$ cat config.mk
export PLATFORM = asap7
export DESIGN_NAME = wb_skid_stage
export DESIGN_NICKNAME = d
export VERILOG_FILES = /design/src/rtl/wb_skid_stage_pkg.sv /design/src/rtl/wb_skid_stage_load_align.sv /design/src/rtl/wb_skid_stage.sv
export SDC_FILE = /design/constraint.sdc
export NUM_CORES = 1
export LEC_CHECK = 0
export ABC_AREA = 1
export BUFFER_PORTS_ARGS = -buffer_cell BUFx2_ASAP7_75t_R
export CORE_ASPECT_RATIO = 1.5
export CORE_MARGIN = 0.75
export CORE_UTILIZATION = 52
export CORNER = BC
export CTS_CLUSTER_DIAMETER = 10
export CTS_CLUSTER_SIZE = 40
export DETAILED_ROUTE_END_ITERATION = 7
export GPL_ROUTABILITY_DRIVEN = 0
export PLACE_DENSITY = 0.79
export SLEW_MARGIN = 20
export SYNTH_ARGS = -nofsm -noshare
export SYNTH_HDL_FRONTEND = slang
export SYNTH_SLANG_ARGS = --single-unit
$ cat constraint.sdc
# times in ps, capacitances in fF
create_clock -name clk -period 190 [get_ports clk]
set_input_delay 38 -clock clk [delete_from_list [all_inputs] [get_ports clk]]
set_output_delay 38 -clock clk [all_outputs]
set_load 5 [all_outputs]
$ cat src/rtl/wb_skid_stage_pkg.sv
// Shared types and constants for the MEM/WB skid stage: writeback select codes,
// load funct3 encodings and the buffered writeback entry.
package wb_skid_stage_pkg;

    localparam int WB_WIDTH  = 32;
    localparam int WB_REG_AW = 5;

    localparam logic [2:0] WB_SEL_ALU = 3'b000;
    localparam logic [2:0] WB_SEL_MEM = 3'b001;
    localparam logic [2:0] WB_SEL_PC4 = 3'b010;
    localparam logic [2:0] WB_SEL_IMM = 3'b100;
    localparam logic [2:0] WB_SEL_CSR = 3'b110;

    localparam logic [2:0] LD_LB  = 3'b000;
    localparam logic [2:0] LD_LH  = 3'b001;
    localparam logic [2:0] LD_LW  = 3'b010;
    localparam logic [2:0] LD_LBU = 3'b100;
    localparam logic [2:0] LD_LHU = 3'b101;

    typedef struct packed {
        logic [WB_WIDTH-1:0]  alu;
        logic [WB_WIDTH-1:0]  mem;
        logic [WB_WIDTH-1:0]  pc4;
        logic [WB_WIDTH-1:0]  imm;
        logic [WB_WIDTH-1:0]  csr;
        logic [2:0]           sel;
        logic [WB_REG_AW-1:0] rd;
        logic                 we;
    } wb_entry_t;

    // Upper source groups ignore bit0 so the mux only ever sees one code per source.
    function automatic logic [2:0] canon_sel(input logic [2:0] sel);
        logic [2:0] res;
        if (sel[2:1] != 2'b00) begin
            res = {sel[2:1], 1'b0};
        end else begin
            res = sel;
        end
        return res;
    endfunction

endpackage

$ cat src/rtl/wb_skid_stage_load_align.sv
// Load data alignment: picks the addressed byte/half out of the raw read word
// and sign- or zero-extends it according to the load type.
module wb_skid_stage_load_align
    import wb_skid_stage_pkg::*;
#(
    parameter int WIDTH = WB_WIDTH
) (
    input  logic [WIDTH-1:0] rdata,
    input  logic [1:0]       addr_lo,
    input  logic [2:0]       funct3,
    output logic [WIDTH-1:0] data
);

    logic [7:0]  byte_s;
    logic [15:0] half_s;

    // Misaligned halves fall back to offset 0; the trap is raised upstream.
    always_comb begin
        case (addr_lo)
            2'd0:    byte_s = rdata[7:0];
            2'd1:    byte_s = rdata[15:8];
            2'd2:    byte_s = rdata[23:16];
            default: byte_s = rdata[31:24];
        endcase
        if (addr_lo == 2'd2) begin
            half_s = rdata[31:16];
        end else begin
            half_s = rdata[15:0];
        end
        case (funct3)
            LD_LB:   data = {{(WIDTH-8){byte_s[7]}}, byte_s};
            LD_LH:   data = {{(WIDTH-16){half_s[15]}}, half_s};
            LD_LW:   data = rdata;
            LD_LBU:  data = {{(WIDTH-8){1'b0}}, byte_s};
            LD_LHU:  data = {{(WIDTH-16){1'b0}}, half_s};
            default: data = rdata;
        endcase
    end

endmodule

$ cat src/rtl/wb_skid_stage.sv
// MEM/WB boundary: two-entry skid buffer carrying the five writeback candidates,
// with in_ready taken only from registered state.
module wb_skid_stage
    import wb_skid_stage_pkg::*;
#(
    parameter int WIDTH  = WB_WIDTH,
    parameter int REG_AW = WB_REG_AW
) (
    input  logic              clk,
    input  logic              rst,
    input  logic              flush,
    input  logic              in_valid,
    output logic              in_ready,
    input  logic [WIDTH-1:0]  in_alu,
    input  logic [WIDTH-1:0]  in_rdata,
    input  logic [1:0]        in_addr_lo,
    input  logic [2:0]        in_ld_funct3,
    input  logic [WIDTH-1:0]  in_pc4,
    input  logic [WIDTH-1:0]  in_imm,
    input  logic [WIDTH-1:0]  in_csr,
    input  logic [2:0]        in_wb_sel,
    input  logic [REG_AW-1:0] in_rd,
    input  logic              in_we,
    output logic              out_valid,
    input  logic              out_ready,
    output logic [WIDTH-1:0]  out_i0,
    output logic [WIDTH-1:0]  out_i1,
    output logic [WIDTH-1:0]  out_i2,
    output logic [WIDTH-1:0]  out_i3,
    output logic [WIDTH-1:0]  out_i4,
    output logic [2:0]        out_sel,
    output logic [REG_AW-1:0] out_rd,
    output logic              out_we
);

    wb_entry_t        in_entry_s;
    wb_entry_t        main_q, main_d;
    wb_entry_t        skid_q, skid_d;
    logic             main_valid_q, main_valid_d;
    logic             skid_valid_q, skid_valid_d;
    logic [WIDTH-1:0] ld_data_s;
    logic             accept_s;
    logic             release_s;

    wb_skid_stage_load_align #(
        .WIDTH (WIDTH)
    ) u_load_align (
        .rdata   (in_rdata),
        .addr_lo (in_addr_lo),
        .funct3  (in_ld_funct3),
        .data    (ld_data_s)
    );

    always_comb begin
        in_entry_s.alu = in_alu;
        in_entry_s.mem = ld_data_s;
        in_entry_s.pc4 = in_pc4;
        in_entry_s.imm = in_imm;
        in_entry_s.csr = in_csr;
        in_entry_s.sel = canon_sel(in_wb_sel);
        in_entry_s.rd  = in_rd;
        in_entry_s.we  = in_we;
    end

    assign in_ready  = ~skid_valid_q;
    assign accept_s  = in_valid & ~skid_valid_q & ~flush;
    assign release_s = main_valid_q & out_ready;

    // Skid never accepts while full, so a release with skid_valid cannot coincide with an accept.
    always_comb begin
        main_d       = main_q;
        skid_d       = skid_q;
        main_valid_d = main_valid_q;
        skid_valid_d = skid_valid_q;
        if (flush) begin
            main_valid_d = 1'b0;
            skid_valid_d = 1'b0;
        end else if (release_s) begin
            if (skid_valid_q) begin
                main_d       = skid_q;
                main_valid_d = 1'b1;
                skid_valid_d = 1'b0;
            end else if (accept_s) begin
                main_d       = in_entry_s;
                main_valid_d = 1'b1;
            end else begin
                main_valid_d = 1'b0;
            end
        end else if (accept_s) begin
            if (main_valid_q) begin
                skid_d       = in_entry_s;
                skid_valid_d = 1'b1;
            end else begin
                main_d       = in_entry_s;
                main_valid_d = 1'b1;
            end
        end else begin
            main_valid_d = main_valid_q;
        end
    end

    always_ff @(posedge clk) begin
        if (rst) begin
            main_q       <= '0;
            skid_q       <= '0;
            main_valid_q <= 1'b0;
            skid_valid_q <= 1'b0;
        end else begin
            main_q       <= main_d;
            skid_q       <= skid_d;
            main_valid_q <= main_valid_d;
            skid_valid_q <= skid_valid_d;
        end
    end

    assign out_valid = main_valid_q;
    assign out_i0    = main_q.alu;
    assign out_i1    = main_q.mem;
    assign out_i2    = main_q.pc4;
    assign out_i3    = main_q.imm;
    assign out_i4    = main_q.csr;
    assign out_sel   = main_q.sel;
    assign out_rd    = main_q.rd;
    assign out_we    = main_q.we & main_valid_q;

endmodule

## Word level (Yosys, flattened, before mapping)

Index checks and enable logic that the tools add are counted.

- Bits of input ports: 179
- Output and inout port bits: 171
- Register bits: 340
- Word-level logic and storage cells: 54

- Equality and inequality tests: 6
- Bitwise gates (word level): 7
- Multiplexer cells: 13
- Reduce and logical (&&, ||, !) cells: 10

Operator list:

| operator | count |
|---|---|
| $mux 169 | 5 |
| $pmux 32 s4 | 1 |
| $pmux 8 s3 | 1 |
| $mux 16 | 1 |
| $reduce_and 4->1 | 2 |
| $eq 3x3->1 const B | 2 |
| $reduce_bool 2->1 | 3 |
| $mux 1 | 5 |
| $and 1x1->1 | 4 |
| $eq 3x1->1 const B | 1 |
| $logic_not 3->1 | 1 |
| $not 1->1 | 3 |
| $reduce_or 3->1 | 1 |
| $eq 2x1->1 const B | 1 |
| $eq 2x2->1 const B | 1 |
| $logic_not 2->1 | 1 |
| $ne 2x1->1 const B | 1 |
| $reduce_and 2->1 | 1 |
| $reduce_or 2->1 | 1 |

## Depth between registers and ports, before layout

Gate-level depths: netlist of the first run.

- Depth in word-level cells: 6
- Depth in mapped cells: 9
- Gate-level depth less buffers: 7

## Cells and area by module

Synthesis of the first run repeated with hierarchy kept, for this count alone.

- Cells, all modules: 2575
- Area, all modules: 310.087 µm²

By module, submodules not included:

| module | seq. area each (µm²) | area each (µm²) | times used | cells each |
|---|---|---|---|---|
| wb_skid_stage | 99.144 | 293.277 | 1 | 2409 |
| wb_skid_stage_load_align | 0.000 | 16.811 | 1 | 166 |

## Least setup slack after synthesis of the first run

OpenSTA, ideal clock, no wires.

- Path kind: flip-flop to flip-flop
- Start: register skid_valid_q
- End: register main_q, in the netlist out_i2[0]
- Stages on the path, launching flop included: 9
- Library setup time: 15.1 ps
- Arrival: 202.5 ps
- Slack: -27.7 ps
- Period minus slack after synthesis: 217.7 ps
- Buffers on the path: 2
- Cells stage by stage: DFFHQNx1 > INVx1 > NAND2x1 > OAI21x1 > NAND3x1 > INVx2 > BUFx3 > BUFx3 > AOI21x1

- Cells in the longest elaborated chain, start to end: 5

RTL lines:

| what | line | source |
|---|---|---|
| from (decl) | wb_skid_stage.sv:40 | `logic skid_valid_q, skid_valid_d;` |
| from (signal assigned) | wb_skid_stage.sv:112 | `skid_valid_q <= skid_valid_d;` |
| $not 1->1 | wb_skid_stage.sv:66 | `assign accept_s = in_valid & ~skid_valid_q & ~flush;` |
| $and 1x1->1 (2 in a row) | wb_skid_stage.sv:66 |  |
| $reduce_bool 2->1 (no line) | -- |  |
| $reduce_and 4->1 (no line) | -- |  |
| to (signal assigned) | wb_skid_stage.sv:109 | `main_q <= main_d;` |
| to (decl) | wb_skid_stage.sv:37 | `wb_entry_t main_q, main_d;` |

Several ways; a longest one is shown, not always the timed one.
A chain may end at the register's enable or synchronous reset.

## Worst setup path in the final report of the first run

- Start: register skid_valid_q
- End: register main_q, in the netlist out_i1[10]

Same word-level chain as after synthesis.

==> impl_results.md, run 1 <==
* CTS tree: done
* Pin count of the biggest net entering global routing at between 60 and 70
* Biggest fanout along the worst timing path at 10
* Synth-to-layout area growth at 20.7%
* Critical path data required time at 245 ps
* GRT Residual Overflow at 0
* Starting utilization of the core area at 0.526
* Power per unit of standard cell area at 18,000 nW/um^2
* Result of the run: finished, violations left
* Class of the worst hold path: in -> reg
* TritonCTS Buffers at 13
* Gate count after technology mapping at roughly 2,100
* Final min period at between 150 and 200 ps
* Post-route fraction of the period consumed by the critical path at 1.04
* Post-placement cell area at roughly 270 um^2
* Clock transition at the registers of the reported paths at ~30 ps
* Std-Cell Core Area at between 400 and 500 um^2
* Number of violations of the max-capacitance limit at 0
* Critical-path cell with the highest stage delay: DFFHQNx2_ASAP7_75t_R
* Post-Synthesis Cell Area at roughly 250 um^2
* Site row count at between 90 and 100
* Classification of the worst setup path: reg -> reg
* Filler cell count at 2,164
* Vertical extent of the die at 28.5 um
* Reg2reg start: skid_valid_q
* Most used cells in the layout excluding fill and tap cells: 542 x BUFx2_ASAP7_75t_R, 339 x DFFHQNx1_ASAP7_75t_R, 269 x NAND2x1_ASAP7_75t_R
* 1st-iter DRT viols at approximately 350
* All-layer global routing usage at 0.117
* Cell variety after synth at 28
* Final Instance Area at a little over 300 um^2
* Peak supply drop at 9.16 mV
* Die Area at between 500 and 600 um^2
* CP startpoint kind: flip-flop
* Die width at roughly 19 um
* Highest attainable clock frequency at 5060 MHz
* Post-Synthesis Net Count at approximately 2,200
* Number of warnings issued by yosys at 1
* Part of the Yosys area used for sequential elements at 0.393
* ANT nets after route at 0
* Count of unresolved DRC violations after routing at 0
* Setup repair after global routing missed its margin: yes
* Max-slew violation count at 0
* First-pass GRT wire length at 8650 um
* Static leakage power at around 200 nW
* Clock Root Buffer: BUFx8_ASAP7_75t_R
* H-Tree Level Count at 1
* Final hold violation count at 2
* Routed wirelength normalized by instance count at around 2.2 um
* Most frequent standard cell in the layout excluding fill and tap cells: BUFx2_ASAP7_75t_R
* Crit end category: flip-flop
* Final Routed Wirelength at approximately 5700 um
* Worst slack at placement at -20.9 ps
* Number of storage elements in the synthesis netlist at 340
* Estimated wirelength of the detail-placed design at slightly below 4000 um
* Final Setup Violations at 157
* Sink count of the clock tree at 340
* Largest stage delay, worst path at just over 50 ps
* Fraction of layout instances using a drive strength above 1 at 0.449
* Rel. slew slack at 0.606
* Transition at the pin with the smallest max-transition slack at ~130 ps
* Clock insertion delay at the later pin of the skew report at roughly 70 ps
* Critical path data arrival time at about 250 ps
* Vias in the first global route at 17,578
* Worst R2R End: out_i1[10]
* Register-to-register path setup slack at -8 ps
* Cell Count, Final, Fillers Out at 2,638
* Final-stage net count at between 2,000 and 3,000
* Port Buf Inserts at roughly 350
* Diode insertion count for antenna repair at 0
* Failing checks: negative hold slack, negative setup slack
* Worst path cell trace: INVx2, NAND2x2, OAI21x1, NAND3x2, BUFx3, BUFx12f, BUFx4f, AO21x1, AOI21x1
* Post-route clock skew at 8.81 ps
* Critical path origin: skid_valid_q
* Mean instance size in the synthesized netlist at approximately 0.12 um^2
* Number of cells in the design after placement at between 2,000 and 2,500
* Maximum clock path buffer count at 3
* Final total negative setup slack at -498 ps
* CP Capture Point: out_i1[10]
* Via total after detailed routing at between 15,000 and 20,000
* Ports at 350
* Core Util, Final at 0.635
* Depth of the worst register-to-register path at 9
* WHS at -0.422 ps
* TritonRoute pass-1 iters at 3
* Routed via count divided by cell count at approximately 7
* Power Total at about 5.5 mW
* Worst setup margin at -7.64 ps
## critical path: cells and delay by family, from the launching register on
kind | cells | cell delay (ps)
flops | 1 | 52
compound gates | 3 | 41
simple gates | 2 | 22
buf+inv | 4 | 67
## worst min path at each step
stage	start	to	slack, ps	cells after the start
floorplan	in_wb_sel[2]	skid_q[8]	41	2
global placement	out_i3[16]	out_i3[16]	45	2
detailed placement	out_i2[27]	out_i2[27]	45	2
CTS	in_pc4[7]	skid_q[80]	0.1	3
global route	in_rdata[12]	skid_q[117]	-0.6	4
finish	in_wb_sel[0]	skid_q[6]	-0.4	3
## per-layer routing
| metal | wire [um] | vias up | global-route usage | share of wire |
|---|---|---|---|---|
| M2 | 2030 | 9896 | 0.264 | 0.36 |
| M3 | 2880 | 1169 | 0.250 | 0.51 |
| M4 | 624 | 175 | 0.0307 | 0.11 |
| M7 | 0 | - | 0 | 0 |
| M1 | - | 7317 | - | - |
| M5 | 163 | 0 | 0.0218 | 0.029 |
| M6 | 0 | 0 | 0 | 0 |
## registers in the layout, summed over array words and instances (netlist names)
register,cells
out_sel,3
out_i2,32
main_q,1
out_rd,5
out_i1,32
out_i0,32
out_i4,32
out_i3,32
skid_valid_q,1
skid_q,169
out_valid,1
## timing repair
item,in CTS,in global routing
cloned,1,19
setup buffers,3,10
hold buffers,162,32
resized for setup,21,116
endpoints found under the hold margin,305,32
pin swaps,11,26
endpoints found under the setup margin,156,310
## cell usage after synthesis
cell type	count	area, um^2
NOR2x1_ASAP7_75t_R	106	9.27
AND3x1_ASAP7_75t_R	16	1.40
NOR2x2_ASAP7_75t_R	5	0.729
INVx1_ASAP7_75t_R	183	8.00
OAI21x1_ASAP7_75t_R	40	4.67
NAND3x1_ASAP7_75t_R	4	0.642
DFFHQNx1_ASAP7_75t_R	340	99.1
BUFx2_ASAP7_75t_R	309	22.5
AND4x1_ASAP7_75t_R	1	0.102
AOI21x1_ASAP7_75t_R	215	25.1
BUFx12f_ASAP7_75t_R	4	1.05
OA21x2_ASAP7_75t_R	156	15.9
INVx3_ASAP7_75t_R	3	0.219
NAND2x1_ASAP7_75t_R	296	25.9
NAND2x2_ASAP7_75t_R	1	0.146
BUFx8_ASAP7_75t_R	1	0.175
BUFx3_ASAP7_75t_R	5	0.437
AO21x1_ASAP7_75t_R	200	17.5
BUFx4_ASAP7_75t_R	3	0.306
BUFx4f_ASAP7_75t_R	1	0.117
OAI22x1_ASAP7_75t_R	1	0.146
OR2x2_ASAP7_75t_R	1	0.0875
BUFx6f_ASAP7_75t_R	4	0.583
INVx2_ASAP7_75t_R	1	0.0583
INVx4_ASAP7_75t_R	1	0.0875
OA211x2_ASAP7_75t_R	136	15.9
AND2x2_ASAP7_75t_R	21	1.84
BUFx5_ASAP7_75t_R	1	0.117
## power by group
group	switching [mW]	total, mW	leakage [nW]	internal, mW
clock	0.951	1.57	4.73	0.619
sequential	0.0526	2.85	55.8	2.80
combinational	0.559	1.04	143	0.485
total	1.56	5.46	204	3.90
## final cells by class
class,count,area (um^2),share of cell area
multi-input cells,1199,123,0.403
inverters,188,8.59,0.0282
well taps,198,5.77,0.0190
repair buffers,693,62.7,0.206
clock buffers,15,3.88,0.0127
flip-flops and latches,340,99.2,0.326
clock inverters,5,1.60,0.00527
## cells by family (layout without fill, tap and decap cells)
| kind of cell | after synthesis | count (layout) | share of synthesized area |
|---|---|---|---|
| AOI/OAI and AO/OA | 748 | 748 | 0.314 |
| buffers and inverters | 516 | 901 | 0.134 |
| DFF | 340 | 340 | 0.393 |
| and+or+nand+nor | 451 | 451 | 0.159 |
Note: power is estimated with default switching activity, not from simulation.
==> run 2: changes to the inputs <==
CORE_UTILIZATION = 50   (was 52)
PLACE_DENSITY = 0.77   (was 0.79)
==> impl_results.md, run 2 (synthesis results as in run 1) <==
* Die width at 19.8 um (was 19.5 um)
* H-Tree Level Count at 1 (unchanged)
* CTS tree: done (unchanged)
* Setup repair after global routing missed its margin: yes (unchanged)
* Clock insertion delay at the later pin of the skew report at 65 ps (was 70 ps)
* Clock transition at the registers of the reported paths at 26 ps (was 31 ps)
* Count of unresolved DRC violations after routing at 0 (unchanged)
* Crit end category: flip-flop (unchanged)
* Critical path data required time at 246 ps (was 245 ps)
* Synth-to-layout area growth at 17.0% (was 20.7%)
* Power per unit of standard cell area at 18,400 nW/um^2 (was 18,000 nW/um^2)
* Ports at 350 (unchanged)
* Cell seen most often among critical-path stages: BUFx3_ASAP7_75t_R
* Vias in the first global route at 17,270 (was 17,578)
* Maximum clock path buffer count at 3 (unchanged)
* Result of the run: finished, violations left (unchanged)
* Die Area at 575 um^2 (was 554 um^2)
* Routed via count divided by cell count at 7.06 (was 7.03)
* Port Buf Inserts at 349 (unchanged)
* Largest register by flop count: skid_q (unchanged)
* All-layer global routing usage at 0.113 (was 0.117)
* Fraction of layout instances using a drive strength above 1 at 0.423 (was 0.449)
* Register-to-register path setup slack at -11 ps (was -8 ps)
* Worst setup margin at -11.1 ps (was -7.64 ps)
* Std-Cell Core Area at 499 um^2 (was 479 um^2)
* Final min period at 201 ps (was 198 ps)
* Clock Root Buffer: BUFx8_ASAP7_75t_R (unchanged)
* Estimated wirelength of the detail-placed design at 4040 um (was 3940 um)
* ANT nets after route at 0 (unchanged)
* Starting utilization of the core area at 0.505 (was 0.526)
* TritonRoute pass-1 iters at 4 (was 3)
* Core Util, Final at 0.591 (was 0.635)
* Most used cells in the layout excluding fill and tap cells: 503 x BUFx2_ASAP7_75t_R, 339 x DFFHQNx1_ASAP7_75t_R, 294 x NAND2x1_ASAP7_75t_R (was 542 x BUFx2_ASAP7_75t_R, 339 x DFFHQNx1_ASAP7_75t_R, 269 x NAND2x1_ASAP7_75t_R)
* Worst path bufs/invs at 4 (unchanged)
* Via total after detailed routing at 18,267 (was 18,557)
* Post-route clock skew at 6.56 ps (was 8.81 ps)
* 1st-iter DRT viols at 350 (was 351)
* Most frequent standard cell in the layout excluding fill and tap cells: BUFx2_ASAP7_75t_R (unchanged)
* Pin count of the biggest net entering global routing at 73 (was 62)
* GRT Residual Overflow at 0 (unchanged)
* Peak supply drop at 10.3 mV (was 9.16 mV)
* Critical-path cell with the highest stage delay: DFFHQNx1_ASAP7_75t_R (was DFFHQNx2_ASAP7_75t_R)
* Site row count at 101 (was 99)
* Diode insertion count for antenna repair at 0 (unchanged)
* Largest stage delay, worst path at 44 ps (was 52 ps)
* Classification of the worst setup path: reg -> reg (unchanged)
* Rel. slew slack at 0.541 (was 0.606)
* Vertical extent of the die at 29.0 um (was 28.5 um)
* First-pass GRT wire length at 8640 um (was 8650 um)
* TritonCTS Buffers at 13 (unchanged)
* CP startpoint kind: flip-flop (unchanged)
* Max-slew violation count at 0 (unchanged)
* Final hold violation count at 0 (was 2)
* Biggest fanout along the worst timing path at 27 (was 10)
* Largest register FFs at 169 (unchanged)
* Critical path data arrival time at 257 ps (was 253 ps)
* Transition at the pin with the smallest max-transition slack at 147 ps (was 126 ps)
* Failing checks: negative setup slack (was negative hold slack, negative setup slack)
* Number of violations of the max-capacitance limit at 0 (unchanged)
* Worst path cell trace: BUFx3, NOR2x1, BUFx3, NAND2x2, BUFx6f, BUFx10, NAND2x1, OA211x2 (was INVx2, NAND2x2, OAI21x1, NAND3x2, BUFx3, BUFx12f, BUFx4f, AO21x1, AOI21x1)
* Final total negative setup slack at -727 ps (was -498 ps)
* Gate family responsible for the most delay along the worst path: buffers and inverters (unchanged)
* Routed wirelength normalized by instance count at 2.12 um (was 2.16 um)
* Filler cell count at 2,406 (was 2,164)
* Final-stage net count at 2,560 (was 2,614)
* Sink count of the clock tree at 340 (unchanged)
* Final Setup Violations at 200 (was 157)
* Static leakage power at 187 nW (was 204 nW)
* Final Routed Wirelength at 5480 um (was 5700 um)
* Post-route fraction of the period consumed by the critical path at 1.06 (was 1.04)
* Highest attainable clock frequency at 4970 MHz (was 5060 MHz)
* Class of the worst hold path: in -> reg (unchanged)
* WHS at 2.55 ps (was -0.422 ps)
run 2: cell count changes in the layout (fill, tap and decap cells not counted), moves of 6 or more:
cell and change:
BUFx12f_ASAP7_75t_R -26, BUFx2_ASAP7_75t_R -39, BUFx4f_ASAP7_75t_R -7, BUFx6f_ASAP7_75t_R +20, NAND2x1_ASAP7_75t_R +25, NAND2x2_ASAP7_75t_R -25
NOR2x1_ASAP7_75t_R +6, NOR2x2_ASAP7_75t_R -6
run 2: tightest hold or removal path, cell delays in order:
cell	delay (ps)
BUFx2_ASAP7_75t_R	10
BUFx2_ASAP7_75t_R	13
OA211x2_ASAP7_75t_R	22
run 2: per-layer routing:
layer / wire length [um] / up-vias / share of wire / GRT usage
M5: 179 / 0 / 0.033 / 0.0253
M1: - / 7208 / - / -
M7: 0 / - / 0 / 0
M6: 0 / 0 / 0 / 0
M3: 2700 / 1116 / 0.49 / 0.235
M4: 605 / 153 / 0.11 / 0.0257
M2: 2000 / 9790 / 0.36 / 0.263
run 2: path summary, 6_finish.rpt:
| path | depth (start not counted) | startpoint | end |
|---|---|---|---|
| setup / recovery | 8 | out_valid | skid_q[80] |
| hold reg to reg | 2 | out_i3[14] | out_i3[14] |
| hold / removal | 3 | in_alu[26] | skid_q[163] |
| setup reg to reg | 8 | out_valid | skid_q[80] |
run 2: stage by stage:
step / instances / total power [mW] / worst slack (ps) / cell area (um^2)
after floorplan: 2055 / 3.69 / -15.0 / 256
after global placement: 2405 / 3.87 / -20.3 / 275
after detailed placement: 2405 / 3.88 / -22.6 / 275
after CTS: 2578 / 5.43 / -4.17 / 292
after global routing: 2588 / 5.55 / -10.6 / 295
final: 2588 / 5.42 / -11.1 / 295
run 2: final cells by class:
class	count	area, um^2	area share
clock inverters	5	1.55	0.00524
repair buffers	639	55.1	0.187
flip-flops and latches	340	99.2	0.336
well taps	202	5.89	0.0200
multi-input cells	1199	121	0.410
clock buffers	15	3.92	0.0133
inverters	188	8.50	0.0288
run 2: power by group:
| part | internal [mW] | switching [mW] | total [mW] | leakage, nW |
|---|---|---|---|---|
| sequential | 2.79 | 0.0516 | 2.85 | 55.8 |
| clock | 0.617 | 0.938 | 1.56 | 4.62 |
| combinational | 0.473 | 0.549 | 1.02 | 127 |
run 2: repair_timing:
item                                    CTS  global route
pin swaps                                 1             3
cloned                                    0             1
resized for setup                         4            35
setup buffers                             0             6
endpoints found under the setup margin   18           303
hold buffers                            153             3
endpoints found under the hold margin   280             3
==> run 3: changes to the inputs <==
SETUP_SLACK_MARGIN = 40.0   (was unset)
SKIP_LAST_GASP = 1   (was unset)
==> impl_results.md, run 3 (synthesis results as in run 1) <==
* Result of the run: finished, violations left (unchanged)
* Failing checks: negative hold slack, negative setup slack (was negative setup slack)
* Via total after detailed routing at 18,898 (was 18,267)
* Power share of the clock group at 0.308 (was 0.287)
* Routed via count divided by cell count at 7.08 (was 7.06)
* Site row count at 101 (unchanged)
* Sink count of the clock tree at 340 (unchanged)
* Transition at the pin with the smallest max-transition slack at 116 ps (was 147 ps)
* Post-route fraction of the period consumed by the critical path at 1.08 (was 1.06)
* CP startpoint kind: flip-flop (unchanged)
* CTS tree: done (unchanged)
* Number of cells in the design after placement at 2,397 (was 2,405)
* Filler cell count at 2,327 (was 2,406)
* Most used cells in the layout excluding fill and tap cells: 548 x BUFx2_ASAP7_75t_R, 339 x DFFHQNx1_ASAP7_75t_R, 292 x NAND2x1_ASAP7_75t_R (was 503 x BUFx2_ASAP7_75t_R, 339 x DFFHQNx1_ASAP7_75t_R, 294 x NAND2x1_ASAP7_75t_R)
* Ports at 350 (unchanged)
* Largest register by flop count: skid_q (unchanged)
* Largest register FFs at 169 (unchanged)
* Rel. slew slack at 0.638 (was 0.541)
* Static leakage power at 210 nW (was 187 nW)
* Final min period at 206 ps (was 201 ps)
* Critical path data required time at 252 ps (was 246 ps)
* Switching part of the total at 0.289 (was 0.284)
* Final Setup Violations at 281 (was 200)
* TritonCTS Buffers at 14 (was 13)
* Maximum clock path buffer count at 3 (unchanged)
* Power Total at 5.69 mW (was 5.42 mW)
* Reg power frac at 0.500 (was 0.525)
* Biggest fanout along the worst timing path at 30 (was 27)
* Most frequent standard cell in the layout excluding fill and tap cells: BUFx2_ASAP7_75t_R (unchanged)
* WHS at -1.02 ps (was 2.55 ps)
* Classification of the worst setup path: reg -> reg (unchanged)
* Final total negative setup slack at -1636 ps (was -727 ps)
* All-layer global routing usage at 0.122 (was 0.113)
* Die Area at 575 um^2 (unchanged)
* Final Routed Wirelength at 5950 um (was 5480 um)
* Crit end category: flip-flop (unchanged)
* Combinational cell fraction of total power at 0.192 (was 0.188)
* Synth-to-layout area growth at 22.9% (was 17.0%)
* ANT nets after route at 0 (unchanged)
* Worst slack at placement at -25.6 ps (was -22.6 ps)
* Count of unresolved DRC violations after routing at 0 (unchanged)
* Cell internal pwr at 4.05 mW (was 3.88 mW)
* Fraction of layout instances using a drive strength above 1 at 0.450 (was 0.423)
* Number of violations of the max-capacitance limit at 0 (unchanged)
* H-Tree Level Count at 1 (unchanged)
* TritonRoute pass-1 iters at 4 (unchanged)
* Clock insertion delay at the later pin of the skew report at 67 ps (was 65 ps)
* Setup repair after global routing missed its margin: yes (unchanged)
* Estimated wirelength of the detail-placed design at 4040 um (about the same)
* Std-Cell Core Area at 499 um^2 (unchanged)
* 1st-iter DRT viols at 283 (was 350)
* Clock transition at the registers of the reported paths at 27 ps (was 26 ps)
* First-pass GRT wire length at 9200 um (was 8640 um)
* Port Buf Inserts at 349 (unchanged)
* Max-slew violation count at 0 (unchanged)
* Vias in the first global route at 18,129 (was 17,270)
* Peak supply drop at 8.96 mV (was 10.3 mV)
* Class of the worst hold path: in -> reg (unchanged)
* Vertical extent of the die at 29.0 um (unchanged)
* Starting utilization of the core area at 0.505 (unchanged)
* Pin count of the biggest net entering global routing at 72 (was 73)
* Diode insertion count for antenna repair at 0 (unchanged)
* Final-stage net count at 2,641 (was 2,560)
* Worst setup margin at -15.7 ps (was -11.1 ps)
* Final Instance Area at 310 um^2 (was 295 um^2)
* Clock Root Buffer: BUFx8_ASAP7_75t_R (unchanged)
* GRT Residual Overflow at 0 (unchanged)
* Post-placement cell area at 274 um^2 (was 275 um^2)
* Power per unit of standard cell area at 18,400 nW/um^2 (about the same)
* Cell Count, Final, Fillers Out at 2,671 (was 2,588)
* Power spent charging and discharging nets at 1.65 mW (was 1.54 mW)
* Core Util, Final at 0.620 (was 0.591)
* Critical path data arrival time at 268 ps (was 257 ps)
* Die width at 19.8 um (unchanged)
* Post-route clock skew at 6.51 ps (was 6.56 ps)
* Final hold violation count at 5 (was 0)
* Highest attainable clock frequency at 4860 MHz (was 4970 MHz)
* Routed wirelength normalized by instance count at 2.23 um (was 2.12 um)
-- run 3: cell types whose count changed in the layout (fill, tap and decap cells not counted), sizes merged --
cell and change:
BUF +80, INV +2, CKINVDC +1
-- run 3: final cells by class --
cell class	instances	area [um^2]	area share
timing repair buffer	718	67.4	0.218
clock buffer	16	4.49	0.0145
clock inverter	7	2.32	0.00748
tap	202	5.89	0.0190
multi-input combinational	1199	122	0.393
sequential	340	99.2	0.320
timing repair inverter	1	0.146	0.000471
inverter	188	8.57	0.0277
-- run 3: layer usage --
metal,global-route usage,up-vias,wire (um)
M6,0,0,3
M2,0.273,10182,2070
M3,0.267,1169,3080
M5,0.0238,2,169
M1,-,7372,-
M7,0,-,0
M4,0.0240,173,627
-- run 3: final timing paths --
path                                   start          to  depth (start not counted)  slack [ps]
worst min register to register    skid_q[96]  out_i2[23]                          2          43
worst min-delay path              in_csr[19]  skid_q[28]                          3          -1
worst max-delay path            skid_valid_q  skid_q[29]                          7         -16
worst max register to register  skid_valid_q  skid_q[29]                          7         -16
-- run 3: power by group through the flow --
stage               Clock (mW)  Sequential [mW]  Combinational [mW]
floorplan                    0             2.94               0.742
global placement             0             2.95               0.916
detailed placement           0             2.95               0.924
CTS                       1.77             2.85                1.07
global route              1.83             2.85                1.14
finish                    1.75             2.85                1.10
-- run 3: timing repair --
action                                  in CTS  in global routing
endpoints found under the hold margin      302                  7
cloned                                      24                  3
hold buffers                               195                  7
resized for setup                          107                 57
setup buffers                               14                  8
pin swaps                                   13                  4
endpoints found under the setup margin     509                509
-- run 3: critical path, cell delays in order, from the launching register on --
cell	delay [ps]
DFFHQNx2_ASAP7_75t_R	52
NAND2x2_ASAP7_75t_R	17
NOR2x1_ASAP7_75t_R	16
NAND2x2_ASAP7_75t_R	22
BUFx6f_ASAP7_75t_R	20
BUFx24_ASAP7_75t_R	22
NAND2x1_ASAP7_75t_R	8
OA211x2_ASAP7_75t_R	26
